### src/rtl/instruction_fetch_unit_if.sv
// Fetch-unit bus bundle: program-memory port, decoder loopback,
// execute-stage handshake, redirect and halt signalling.
interface instruction_fetch_unit_if #(
   parameter int unsigned ADDR_W = 16
);
   logic [ADDR_W-1:0] mem_addr;
   logic              mem_rd;
   logic [7:0]        mem_rdata;
   logic              mem_ready;
   logic [7:0]        ir;
   logic [1:0]        dec_len;
   logic [7:0]        op_lo;
   logic [7:0]        op_hi;
   logic [1:0]        inst_len;
   logic [ADDR_W-1:0] inst_pc;
   logic              inst_valid;
   logic              inst_ready;
   logic              redirect_valid;
   logic [ADDR_W-1:0] redirect_pc;
   logic              halt_in;
   logic              halted;

   modport master (
      output mem_addr, mem_rd, ir, op_lo, op_hi,
      output inst_len, inst_pc, inst_valid, halted,
      input  mem_rdata, mem_ready, dec_len, inst_ready,
      input  redirect_valid, redirect_pc, halt_in
   );

   modport slave (
      input  mem_addr, mem_rd, ir, op_lo, op_hi,
      input  inst_len, inst_pc, inst_valid, halted,
      output mem_rdata, mem_ready, dec_len, inst_ready,
      output redirect_valid, redirect_pc, halt_in
   );
endinterface

### src/rtl/instruction_fetch_unit.sv
// Byte-serial instruction fetch for the 8-bit MP core: opcode, decoder
// length lookup, 0-2 operand bytes, then valid/ready hand-off.
module instruction_fetch_unit #(
   parameter int unsigned       ADDR_W   = 16,
   parameter logic [ADDR_W-1:0] RESET_PC = '0
) (
   input logic                      clk,
   input logic                      rst,
   instruction_fetch_unit_if.master bus
);
   typedef enum logic [2:0] {
      F_OP, DECIDE, F_B2, F_B3, HOLD, HALTED
   } state_e;

   localparam logic [ADDR_W-1:0] PC_ONE = 1;

   state_e            state_q, state_d;
   logic [ADDR_W-1:0] pc_q, pc_d;
   logic [ADDR_W-1:0] inst_pc_q, inst_pc_d;
   logic [7:0]        ir_q, ir_d;
   logic [7:0]        op_lo_q, op_lo_d;
   logic [7:0]        op_hi_q, op_hi_d;
   logic [1:0]        len_q, len_d;
   logic              fetch_st;
   logic              xfer;

   assign fetch_st = (state_q == F_OP) || (state_q == F_B2) ||
                     (state_q == F_B3);
   assign bus.mem_rd     = fetch_st & ~rst;
   assign xfer           = bus.mem_rd & bus.mem_ready;
   assign bus.mem_addr   = pc_q;
   assign bus.ir         = ir_q;
   assign bus.op_lo      = op_lo_q;
   assign bus.op_hi      = op_hi_q;
   assign bus.inst_len   = len_q;
   assign bus.inst_pc    = inst_pc_q;
   assign bus.inst_valid = (state_q == HOLD);
   assign bus.halted     = (state_q == HALTED);

   always_comb begin
      state_d   = state_q;
      pc_d      = pc_q;
      inst_pc_d = inst_pc_q;
      ir_d      = ir_q;
      op_lo_d   = op_lo_q;
      op_hi_d   = op_hi_q;
      len_d     = len_q;
      unique case (state_q)
         F_OP: begin
            if (bus.redirect_valid) begin
               pc_d = bus.redirect_pc;
            end else if (xfer) begin
               ir_d      = bus.mem_rdata;
               inst_pc_d = pc_q;
               op_lo_d   = 8'h00;
               op_hi_d   = 8'h00;
               pc_d      = pc_q + PC_ONE;
               state_d   = DECIDE;
            end
         end
         DECIDE: begin
            if (bus.redirect_valid) begin
               pc_d    = bus.redirect_pc;
               state_d = F_OP;
            end else begin
               len_d   = (bus.dec_len == 2'd0) ? 2'd1 : bus.dec_len;
               state_d = (bus.dec_len < 2'd2) ? HOLD : F_B2;
            end
         end
         F_B2: begin
            if (bus.redirect_valid) begin
               pc_d    = bus.redirect_pc;
               state_d = F_OP;
            end else if (xfer) begin
               op_lo_d = bus.mem_rdata;
               pc_d    = pc_q + PC_ONE;
               state_d = (len_q == 2'd3) ? F_B3 : HOLD;
            end
         end
         F_B3: begin
            if (bus.redirect_valid) begin
               pc_d    = bus.redirect_pc;
               state_d = F_OP;
            end else if (xfer) begin
               op_hi_d = bus.mem_rdata;
               pc_d    = pc_q + PC_ONE;
               state_d = HOLD;
            end
         end
         HOLD: begin
            // A redirect drops the held instruction whether or not it is taken
            if (bus.redirect_valid) begin
               pc_d    = bus.redirect_pc;
               state_d = F_OP;
            end else if (bus.inst_ready) begin
               state_d = bus.halt_in ? HALTED : F_OP;
            end
         end
         HALTED: state_d = HALTED;
         default: state_d = F_OP;
      endcase
   end

   always_ff @(posedge clk) begin
      if (rst) begin
         state_q   <= F_OP;
         pc_q      <= RESET_PC;
         inst_pc_q <= RESET_PC;
         ir_q      <= 8'h00;
         op_lo_q   <= 8'h00;
         op_hi_q   <= 8'h00;
         len_q     <= 2'd1;
      end else begin
         state_q   <= state_d;
         pc_q      <= pc_d;
         inst_pc_q <= inst_pc_d;
         ir_q      <= ir_d;
         op_lo_q   <= op_lo_d;
         op_hi_q   <= op_hi_d;
         len_q     <= len_d;
      end
   end
endmodule

### src/flat_wrapper.sv
// flat-port wrapper written by rule: the top's interface ports become plain ports
module instruction_fetch_unit_flat 
#(
   parameter int unsigned       ADDR_W   = 16,
   parameter logic [ADDR_W-1:0] RESET_PC = '0
)
  (clk, rst, bus_mem_addr, bus_mem_rd, bus_ir, bus_op_lo, bus_op_hi, bus_inst_len, bus_inst_pc, bus_inst_valid, bus_halted, bus_mem_rdata, bus_mem_ready, bus_dec_len, bus_inst_ready, bus_redirect_valid, bus_redirect_pc, bus_halt_in);
  instruction_fetch_unit_if #(.ADDR_W(ADDR_W)) bus_i ();
  input logic clk;
  input logic rst;
  output wire logic [$bits(bus_i.mem_addr)-1:0] bus_mem_addr;
  output wire logic [$bits(bus_i.mem_rd)-1:0] bus_mem_rd;
  output wire logic [$bits(bus_i.ir)-1:0] bus_ir;
  output wire logic [$bits(bus_i.op_lo)-1:0] bus_op_lo;
  output wire logic [$bits(bus_i.op_hi)-1:0] bus_op_hi;
  output wire logic [$bits(bus_i.inst_len)-1:0] bus_inst_len;
  output wire logic [$bits(bus_i.inst_pc)-1:0] bus_inst_pc;
  output wire logic [$bits(bus_i.inst_valid)-1:0] bus_inst_valid;
  output wire logic [$bits(bus_i.halted)-1:0] bus_halted;
  input wire logic [$bits(bus_i.mem_rdata)-1:0] bus_mem_rdata;
  input wire logic [$bits(bus_i.mem_ready)-1:0] bus_mem_ready;
  input wire logic [$bits(bus_i.dec_len)-1:0] bus_dec_len;
  input wire logic [$bits(bus_i.inst_ready)-1:0] bus_inst_ready;
  input wire logic [$bits(bus_i.redirect_valid)-1:0] bus_redirect_valid;
  input wire logic [$bits(bus_i.redirect_pc)-1:0] bus_redirect_pc;
  input wire logic [$bits(bus_i.halt_in)-1:0] bus_halt_in;
  assign bus_mem_addr = bus_i.mem_addr;
  assign bus_mem_rd = bus_i.mem_rd;
  assign bus_ir = bus_i.ir;
  assign bus_op_lo = bus_i.op_lo;
  assign bus_op_hi = bus_i.op_hi;
  assign bus_inst_len = bus_i.inst_len;
  assign bus_inst_pc = bus_i.inst_pc;
  assign bus_inst_valid = bus_i.inst_valid;
  assign bus_halted = bus_i.halted;
  assign bus_i.mem_rdata = bus_mem_rdata;
  assign bus_i.mem_ready = bus_mem_ready;
  assign bus_i.dec_len = bus_dec_len;
  assign bus_i.inst_ready = bus_inst_ready;
  assign bus_i.redirect_valid = bus_redirect_valid;
  assign bus_i.redirect_pc = bus_redirect_pc;
  assign bus_i.halt_in = bus_halt_in;
  instruction_fetch_unit #(.ADDR_W(ADDR_W), .RESET_PC(RESET_PC)) u_core (.clk(clk), .rst(rst), .bus(bus_i));
endmodule
### config.mk
export PLATFORM = asap7
export DESIGN_NAME = instruction_fetch_unit_flat
export DESIGN_NICKNAME = d
export VERILOG_FILES = /design/src/rtl/instruction_fetch_unit_if.sv /design/src/rtl/instruction_fetch_unit.sv /design/src/flat_wrapper.sv
export SDC_FILE = /design/constraint.sdc
export NUM_CORES = 1
export LEC_CHECK = 0
export BUFFER_PORTS_ARGS = -buffer_cell BUFx4_ASAP7_75t_R
export CAP_MARGIN = 0
export CORE_MARGIN = 1
export CORE_UTILIZATION = 45
export CORNER = WC
export CTS_CLUSTER_SIZE = 8
export DETAILED_ROUTE_END_ITERATION = 10
export MAX_ROUTING_LAYER = M5
export PLACE_DENSITY = 0.73
export SETUP_SLACK_MARGIN = 50.0
export SYNTH_ARGS = -nofsm -noshare
export SYNTH_HDL_FRONTEND = slang
export SYNTH_SLANG_ARGS = --single-unit
### constraint.sdc
# times in ps, capacitances in fF
create_clock -name clk -period 450 [get_ports clk]
set_input_delay 22.5 -clock clk [delete_from_list [all_inputs] [get_ports clk]]
set_output_delay 22.5 -clock clk [all_outputs]
set_load 2 [all_outputs]
* Yosys cells after proc, flatten, opt, wreduce, memory -nomap -nowiden
Cells that the tools add are included.
Widths: inputs -> output; s select.
** Word-level totals
- Register bits :: 61
- Bits of input ports :: 32
- Output and inout port bits :: 61
- Logic and storage cells :: 69
** Cells by class
- $add $sub $neg :: 1
- $lt $le $gt $ge :: 1
- Equality and inequality tests :: 17
- Mux-type cells :: 24
- Bitwise gates (word level) :: 4
- Reduce and logical (&&, ||, !) cells :: 15
** Operator list (count)
- $mux 16 :: 3
- $mux 3 :: 12
- $mux 8 :: 4
- $pmux 16 s2 :: 1
- $pmux 8 s2 :: 2
- $pmux 3 s6 :: 1
- $add 16x1->16 const B :: 1
- $reduce_and 5->1 :: 3
- $ne 2x1->1 const B :: 4
- $eq 3x2->1 const B :: 2
- $eq 3x3->1 const B :: 2
- $ne 2x2->1 const B :: 3
- $ne 3x1->1 const B :: 2
- $ne 3x2->1 const B :: 2
- $reduce_and 3->1 :: 2
- $reduce_bool 2->1 :: 3
- $eq 3x1->1 const B :: 1
- $logic_not 3->1 :: 1
- $reduce_or 3->1 :: 1
- $and 1x1->1 :: 2
- $eq 2x2->1 const B :: 1
- $logic_not 2->1 :: 1
- $logic_or 1x1->1 :: 2
- $lt 2x2->1 const B :: 1
- 4 further kinds :: 5

* Logic depth before layout (Yosys ltp)
Gate-level depths: netlist of the first run.
- Word-level depth :: 8
- Depth in mapped cells :: 8
- Mapped depth without buffers :: 5

* Worst setup path after synthesis of the first run
No wires, ideal clock.
- Path kind :: reg2reg
- From :: register u_core.pc_q[0], in the netlist u_core.bus.mem_addr[0]
- To :: register u_core.pc_q[13], in the netlist u_core.bus.mem_addr[13]
- Library setup time :: 7.9 ps
- Data arrival time :: 431.0 ps
- Required time :: 442.1 ps
- Setup slack :: 11.0 ps
- Cell stages (with the launch flop) :: 9
- Path buffers :: 3
- Period minus slack after synthesis :: 439.0 ps
- Cell sequence :: DFFHQNx1 -> BUFx6f -> OR3x1 -> BUFx6f -> OR4x1 -> OA21x2 -> AO221x1 -> OA211x2 -> BUFx6f
** On the way
- Longest elaborated chain between the ends :: 4
** RTL lines
- start, declared :: line instruction_fetch_unit.sv:18 : logic [ADDR_W-1:0] pc_q, pc_d;
- start signal, assigned :: line instruction_fetch_unit.sv:115 : pc_q <= pc_d;
- $add 16x1->16 :: line instruction_fetch_unit.sv:57, instruction_fetch_unit.sv:76, instruction_fetch_unit.sv:86
- $mux 16 :: line instruction_fetch_unit.sv:52, instruction_fetch_unit.sv:74, instruction_fetch_unit.sv:84
- $mux 16 :: line instruction_fetch_unit.sv:81 : if (bus.redirect_valid) begin
- $pmux 16 s2 :: line instruction_fetch_unit.sv:48 : unique case (state_q)
No other way between the ends. The select of a mux whose other input is x is not followed.
A chain may end at the register's enable or synchronous reset.

* Worst setup path after layout of the first run
- From :: register u_core.pc_q[7], in the netlist u_core.bus.mem_addr[7]
- To :: register u_core.pc_q[14], in the netlist u_core.bus.mem_addr[14]
The elaborated chain is that of the path after synthesis.

==> results of run 1 <==
metal layers:
layer / GRT usage / up-vias / part of all wire
M2: 0.186 / 2118 / 0.39
M7: - / - / 0
M5: 0.0397 / 0 / 0.051
M3: 0.162 / 291 / 0.47
M1: - / 1653 / -
M4: 0.0206 / 79 / 0.086
M6: - / 0 / 0
per-stage QoR:
step                      total power (µW)  setup WS, ps  utilization  std cells  hold slack, ps
after floorplan                        359          11.8            -        436            37.5
after global placement                 395          29.1        0.545        566            73.9
after detailed placement               397          18.1        0.545        566            74.1
after CTS                              512          48.7        0.596        628            1.51
after global routing                   541          37.2        0.607        641            3.10
final                                  523          45.8        0.607        641            14.0
cell usage in the layout (no fill, tap or decap), types with 7 or more instances in the layout:
cell type,count
BUFx4,90
AOI21x1,22
OA21x2,12
BUFx3,15
DFFHQNx1,61
OR4x1,7
INVx1,72
NAND2x1,56
OA211x2,33
NOR2x1,7
OR3x1,28
BUFx2,76
AND2x2,9
AO21x1,26
worst paths after layout:
kind	startpoint	endpoint	slack, ps	cells after the start
worst max-delay path	u_core.bus.mem_addr[7]	u_core.bus.mem_addr[14]	46	6
worst min-delay path	bus_redirect_pc[4]	u_core.bus.mem_addr[4]	14	3
worst max register to register	u_core.bus.mem_addr[7]	u_core.bus.mem_addr[14]	46	6
worst min register to register	u_core.bus.op_lo[6]	u_core.bus.op_lo[6]	96	2
layout make-up:
| class | instances | area [µm²] |
|---|---|---|
| flip-flops and latches | 61 | 17.8 |
| well taps | 76 | 2.22 |
| clock inverters | 1 | 0.0729 |
| fillers | 574 | 42.3 |
| clock buffers | 14 | 1.74 |
| multi-input cells | 238 | 24.2 |
| inverters | 75 | 3.34 |
| repair buffers | 176 | 15.9 |
worst register-to-register path, delay by kind of cell (launching register included):
| family | cells | stage delay, ps |
|---|---|---|
| DFF | 1 | 92 |
| and+or+nand+nor | 2 | 150 |
| AOI/OAI and AO/OA | 3 | 121 |
| buffers and inverters | 1 | 39 |
cell families after synthesis:
group	share of synthesized area
AOI/OAI and AO/OA	0.240
buffers and inverters	0.167
DFF	0.355
and+or+nand+nor	0.238
timing repair:
item / in CTS / in global routing
resized for setup: 3 / 10
hold buffers: 33 / 1
endpoints found under the hold margin: 28 / 1
gates cloned: 1 / 0
endpoints found under the setup margin: 22 / 19
pin swaps: 5 / 14
setup buffers: 13 / 12
power by group through the flow:
stage / logic (µW) / registers (µW) / clock network, µW
floorplan: 180 / 180 / 0
global placement: 215 / 180 / 0
detailed placement: 216 / 180 / 0
CTS: 236 / 173 / 102
global route: 259 / 175 / 107
finish: 248 / 174 / 101
flip-flops by register name, summed over array words and instances (netlist names):
name / flops
u_core.bus.inst_len: 2
u_core.bus.inst_pc: 16
u_core.state_q: 3
u_core.bus.mem_addr: 16
u_core.bus.ir: 8
u_core.bus.op_hi: 8
u_core.bus.op_lo: 8
==> flow_summary.yaml, run 1 <==
status:
  status: "finished clean"
drt:
  drtPass1Iterations: 3
  via_per_inst: 6.46
  vias: 4141
  wl_m3_um: 516
  ant_nets: 0
  finalWirelength_um: 1090
  wire_per_inst_um: 1.70
  drt-m2-wl_um: 423
  drc: 0
  drt_iter0_drc: 79
  m4_length_um: 94
worst_setup_path:
  crit_path_max_incr_delay_ps: 92
  path_delay_family: "simple AND/OR/NAND/NOR gates"
  crit_fanout: 4
  crit_path_start_kind: "flop"
  path_class: "flop to flop"
  endpoint_kind: "flop"
  critPathMostFrequentCell: "OR4x1"
  crit_buf_inv: 1
  critPathRequiredTime_ps: 541
  arrival_ps: 495
  crit_chain: "OR4x1, OR4x1, BUFx3, OA31x2, AO21x1, OA211x2"
  slowest_stage: "DFFHQNx1"
pwr:
  p_int_uw: 344
  p_clk_frac: 0.193
  power_density_nw_per_um2: 8020
  p_sw_uw: 178
  combPwrFrac: 0.475
  netSwitchingFraction: 0.341
  p_leak_uw: 0.930
  ir_worst_vdd_mv: 3.20
  share_seq_of_total_power: 0.332
min_path:
  hold_path_class: "input pin to flop"
floorplan:
  rows: 38
  initial_core_util: 0.466
  io_pins: 93
  die_w_um: 12.6
  fp.dieArea_um2: 158
  dieHeight_um: 12.6
  core_area_um2: 107
cts:
  cts_sinks: 61
  cts_max_level: 3
  clk_latency_ps: 95
  clockRootBuffer: "BUFx2"
  cts.reportedPaths.clkPinSlew_ps: 48
  cts_tree: "done"
  clk_path_buf_depth: 2
  numCtsBuffers: 9
grt:
  first_global_vias: 3891
  grt_max_degree: 41
  grt_pass1_wl_um: 1750
  track_usage: 0.109
  grt.overflow.total: 0
synth:
  synth.most_common_cell: "INVx1"
  ys_warn_count: 1
  ys_types: 32
  yosysSeqAreaShare: 0.355
  syn_inst: 436
  synth_flop_cell: "DFFHQNx1"
  synth_area_leaders: "DFFHQNx1 36%, NAND2x1 10%, BUFx2 7.9%, OA211x2 7.7%, INVx1 6.3%"
  syn_area_per_cell_um2: 0.115
  synth_area_leader_cell: "DFFHQNx1"
  async_reset_ff_frac: 0
  synth.net_count: 468
  synth_area_um2: 50.1
  yosys.area.top_type_share: 0.355
  ys_ff_latch: 61
  synth_commonest_cells: "72 x INVx1, 61 x DFFHQNx1, 57 x NAND2x1, 54 x BUFx2, 33 x OA211x2"
sta:
  skew_ps: 8.69
  hold_viol: 0
  grt_setup_unrepaired: "yes"
  finalSetupTns_ps: 0
  worst_pin_slew_ps: 154
  period_minus_slack_ps: 404
  finalSetupViolations: 0
  max_freq_mhz: 2470
  relSlewSlack: 0.520
  drv_slew: 0
  timing.final.crit_share: 0.898
place:
  place_area_um2: 58.6
  hpwl_um: 767
  routabilityCongestion: 0.572
  io_buffers: 92
final_layout:
  syn_to_final_growth_pct: 30.2
  design_area_um2: 65.2
  num_antenna_cells: 0
  drive_gt1_frac: 0.464
  num-nets-final: 593
run:
  maxCapViolations: 0
Power figures use the tool's default switching activity.
==> inputs of run 2 (changes only) <==
- PLACE_DENSITY: 0.73 -> 0.77
==> flow_summary.yaml, run 2 (synthesis gave the netlist of run 1 again) <==
status:
  status: "finished clean"
min_path:
  min-delay-start: "bus_redirect_pc[14]"
  hold_path_class: "input pin to flop"
drt:
  drc: 0
  ant_nets: 0
  wire_per_inst_um: 1.73
  finalWirelength_um: 1130
  drt_iter0_drc: 142
  vias: 4161
  drtPass1Iterations: 4
  via_per_inst: 6.37
sta:
  grt_setup_unrepaired: "yes"
  skew_ps: 9.32
  relSlewSlack: 0.536
  finalSetupViolations: 0
  period_minus_slack_ps: 402
  hold_viol: 0
  max_freq_mhz: 2490
  timing.final.crit_share: 0.893
  drv_slew: 0
  whs_ps: 11.2
  worst_pin_slew_ps: 149
  finalSetupTns_ps: 0
grt:
  first_global_vias: 3832
  grt_max_degree: 41
  grt.overflow.total: 0
  grt_pass1_wl_um: 1810
  track_usage: 0.112
worst_setup_path:
  crit_fanout: 15
  endpoint_kind: "flop"
  crit_path_start_kind: "flop"
  arrival_ps: 472
  critPathRequiredTime_ps: 520
  slowest_stage: "DFFHQNx1"
  crit_chain: "BUFx3, AND2x2, OR5x1, BUFx6f, OR3x1, AOI21x1"
  reg2reg_from: "u_core.state_q[0]"
  path_delay_family: "simple AND/OR/NAND/NOR gates"
  crit_path_max_incr_delay_ps: 100
  crit_buf_inv: 2
  cp-startpoint: "u_core.state_q[0]"
  path_class: "flop to flop"
cts:
  cts_sinks: 61
  numCtsBuffers: 9
  clk_latency_ps: 94
  cts_max_level: 3
  clockRootBuffer: "BUFx2"
  cts_tree: "done"
  clk_path_buf_depth: 2
  cts.reportedPaths.clkPinSlew_ps: 51
pwr:
  power_density_nw_per_um2: 7900
  p_leak_uw: 0.948
  ir_worst_vdd_mv: 3.17
final_layout:
  num_antenna_cells: 0
  syn_to_final_growth_pct: 32.2
  drive_gt1_frac: 0.478
  num-nets-final: 604
  final_common_cell: "BUFx4"
  mostFrequentLayoutCells: "91 x BUFx4, 79 x BUFx2, 71 x INVx1"
  fillers: 551
floorplan:
  rows: 38
  dieHeight_um: 12.6
  core_area_um2: 107
  initial_core_util: 0.466
  fp.dieArea_um2: 158
  die_w_um: 12.6
  io_pins: 93
place:
  io_buffers: 92
  routabilityCongestion: 0.598
  hpwl_um: 766
run:
  maxCapViolations: 0
run 2: changes by cell type in the layout (fill, tap and decap cells not counted), moves of 2 or more:
| cell | delta |
|---|---|
| BUFx2 | +3 |
| AND4x2 | +2 |
| BUFx6f | +7 |
| AND4x1 | -2 |
run 2: metal layers:
layer,vias up,track usage,routed length (µm)
M1,1674,-,-
M2,2137,0.195,434
M3,272,0.168,556
M4,78,0.0213,83
M5,0,0.0376,54
M6,0,-,0
M7,-,-,0
run 2: worst min-delay path: stages:
cell and delay [ps]:
BUFx4 34, AO21x1 31, OA211x2 46
run 2: area by class of cell:
cell class | count | area (µm²) | area share
Sequential cell | 61 | 17.8 | 0.269
Timing Repair Buffer | 187 | 17.2 | 0.259
Tap cell | 76 | 2.22 | 0.0335
Inverter | 75 | 3.35 | 0.0506
Multi-Input combinational cell | 238 | 24.2 | 0.366
Clock inverter | 2 | 0.146 | 0.00220
Clock buffer | 14 | 1.33 | 0.0200
run 2: stage by stage:
step / setup slack [ps] / instance area (µm²) / utilization / cells / total power [µW]
after floorplan: 11.8 / 50.3 / - / 436 / 359
after global placement: 29.3 / 58.4 / 0.544 / 562 / 395
after detailed placement: 21.3 / 58.4 / 0.544 / 562 / 397
after CTS: 51.0 / 64.0 / 0.595 / 629 / 498
after global routing: 40.1 / 66.3 / 0.616 / 653 / 541
final: 48.1 / 66.3 / 0.616 / 653 / 524
run 2: final timing paths:
path         depth (start not counted)                 endpoint  slack, ps
max reg2reg                          6      u_core.bus.op_hi[2]         48
min reg2reg                          2      u_core.bus.op_lo[0]         96
min                                  3  u_core.bus.mem_addr[14]         11
max                                  6      u_core.bus.op_hi[2]         48
run 2: what timing repair did:
action,CTS,global route
setup buffers,20,21
endpoints found under the hold margin,27,2
gates cloned,0,1
setup endpoints to repair,31,26
gates resized for setup,7,15
pin swaps,7,9
hold buffers,31,2
run 2: power by group:
group,internal [µW],switching [µW],total (µW)
sequential,161,13.7,175
combinational,141,123,266
clock,36.9,46.0,83.0
==> inputs of run 3 (changes only) <==
- ABC_AREA: unset -> 1
==> flow_summary.yaml, run 3 <==
status:
  status: "finished clean"
synth:
  synth_commonest_cells: "64 x INVx1, 61 x DFFHQNx1, 50 x OA21x2, 49 x NOR2x1, 39 x AND3x1"
  yosysSeqAreaShare: 0.344
  synth_area_leader_cell: "DFFHQNx1"
  synth_area_leaders: "DFFHQNx1 34%, OA21x2 9.9%, NOR2x1 8.3%, AOI21x1 7.2%, AND3x1 6.6%"
  synth_flop_cell: "DFFHQNx1"
  synth_area_um2: 51.7
  async_reset_ff_frac: 0
  ys_ff_latch: 61
  syn_area_per_cell_um2: 0.118
  synth.most_common_cell: "INVx1"
  syn_inst: 439
  ys_types: 31
  ys_warn_count: 1
  yosys.area.top_type_share: 0.344
  synth.net_count: 471
final_layout:
  num_antenna_cells: 0
  num-nets-final: 578
  mostFrequentLayoutCells: "101 x BUFx4, 64 x INVx1, 61 x DFFHQNx1"
  final_core_util: 0.582
  design_area_um2: 65.6
  fillers: 612
  final_common_cell: "BUFx4"
  drive_gt1_frac: 0.405
  syn_to_final_growth_pct: 26.8
cts:
  clk_latency_ps: 90
  cts_tree: "done"
  clk_path_buf_depth: 2
  numCtsBuffers: 9
  cts_sinks: 61
  clockRootBuffer: "BUFx4"
  cts_max_level: 3
  cts.reportedPaths.clkPinSlew_ps: 35
floorplan:
  io_pins: 93
  die_w_um: 12.7
  core_area_um2: 113
  rows: 39
  dieHeight_um: 12.7
  fp.dieArea_um2: 162
  initial_core_util: 0.459
sta:
  relSlewSlack: 0.233
  hold_viol: 0
  finalSetupTns_ps: 0
  grt_setup_unrepaired: "yes"
  worst_pin_slew_ps: 246
  whs_ps: 1.34
  period_minus_slack_ps: 396
  skew_ps: 7.11
  drv_slew: 0
  timing.final.crit_share: 0.881
  finalSetupViolations: 0
  max_freq_mhz: 2520
grt:
  grt_util_m2: 0.200
  grt_max_degree: 42
  use_m3: 0.157
  gr-usage-m4: 0.0193
  track_usage: 0.109
  first_global_vias: 3817
  grt_pass1_wl_um: 1790
  top_usage_layer: "M2"
  grt.overflow.total: 0
drt:
  drt_iter0_drc: 84
  ant_nets: 0
  vias: 4093
  wire_per_inst_um: 1.78
  m4_length_um: 84
  via_per_inst: 6.51
  drc: 0
  drt-m2-wl_um: 446
  finalWirelength_um: 1120
  wl_m3_um: 522
  drtPass1Iterations: 4
place:
  hpwl_um: 840
  place_area_um2: 62.1
  io_buffers: 92
  routabilityCongestion: 0.580
worst_setup_path:
  endpoint_kind: "flop"
  r2r-end: "u_core.bus.mem_addr[10]"
  crit_path_end: "u_core.bus.mem_addr[10]"
  arrival_ps: 475
  critPathRequiredTime_ps: 529
  crit_fanout: 18
  cp-startpoint: "u_core.state_q[0]"
  reg2reg_from: "u_core.state_q[0]"
  crit_path_start_kind: "flop"
  r2r_cells: 7
  path_class: "flop to flop"
  r2r_slack_ps: 54
pwr:
  p_total_uw: 478
  p_leak_uw: 0.971
  p_int_uw: 295
  p_clk_frac: 0.201
  p_sw_uw: 182
  combPwrFrac: 0.448
  netSwitchingFraction: 0.380
  ir_worst_vdd_mv: 3.26
  power_density_nw_per_um2: 7290
  share_seq_of_total_power: 0.351
min_path:
  hold_path_class: "input pin to flop"
  hold_depth: 4
run:
  maxCapViolations: 0
[run 3: cell types whose count changed after synthesis, sizes merged, moves of 7 or more]
| cell | change |
|---|---|
| OA211 | -30 |
| OA21 | +38 |
| NAND2 | -24 |
| OAI21 | +9 |
| OR4 | -7 |
| NOR2 | +46 |
| OR3 | -20 |
| AOI21 | +10 |
| AO21 | -8 |
| BUF | -38 |
| AND3 | +35 |
[run 3: area by class of cell]
cell class	count	area (µm²)	share of cell area
Tap cell	78	2.27	0.0347
Timing Repair Buffer	120	11.8	0.180
Clock inverter	2	0.146	0.00222
Sequential cell	61	17.8	0.271
Clock buffer	14	1.59	0.0242
Multi-Input combinational cell	281	28.5	0.435
Inverter	73	3.41	0.0520
[run 3: metal layers]
layer / part of all wire / vias to the layer above
M1: - / 1625
M2: 0.40 / 2119
M3: 0.47 / 274
M4: 0.075 / 75
M5: 0.056 / 0
M6: 0 / 0
M7: 0 / -
[run 3: through the flow]
step	std cells	setup WS (ps)
5_1_grt	629	42.1
3_5_place_dp	596	21.9
3_3_place_gp	596	34.7
2_1_floorplan	439	51.1
4_1_cts	621	53.6
6_report	629	53.6
[run 3: worst max-delay path, stage by stage, from the launching register on]
cell and delay, ps:
DFFHQNx1 106, INVx2 23, NAND2x1 38, AND2x4 51, BUFx6f 46, AND3x1 59
OA21x2 44, NOR3x1 16
[run 3: cell families (layout without fill, tap and decap cells)]
logic type / Yosys count / count (layout) / synth area share
AOI/OAI and AO/OA: 122 / 122 / 0.255
and+or+nand+nor: 155 / 156 / 0.281
DFF: 61 / 61 / 0.344
buffers and inverters: 98 / 209 / 0.110
xor gates and xnor gates: 3 / 3 / 0.00930
[run 3: how the worst min path moves through the flow]
stage                        start                 endpoint
4_1_cts        bus_redirect_pc[11]  u_core.bus.mem_addr[11]
6_report            bus_dec_len[1]        u_core.state_q[1]
5_1_grt             bus_dec_len[1]        u_core.state_q[1]
2_1_floorplan       bus_dec_len[1]        u_core.state_q[1]
3_3_place_gp        bus_dec_len[1]        u_core.state_q[1]
3_5_place_dp        bus_dec_len[1]        u_core.state_q[1]
[run 3: power by group through the flow]
stage / clock, µW / sequential, µW / combinational (µW)
5_1_grt: 101 / 169 / 224
3_3_place_gp: 0 / 173 / 201
2_1_floorplan: 0 / 171 / 159
3_5_place_dp: 0 / 174 / 203
6_report: 95.9 / 168 / 214
4_1_cts: 96.3 / 168 / 210
[run 3: timing repair]
item                                   in CTS  in global routing
setup buffers                               5                  4
resized for setup                           6                  5
cloned                                      0                  1
endpoints found under the hold margin       4                  3
setup endpoints to repair                  53                 43
hold buffers                                4                  3
pin swaps                                   1                  2
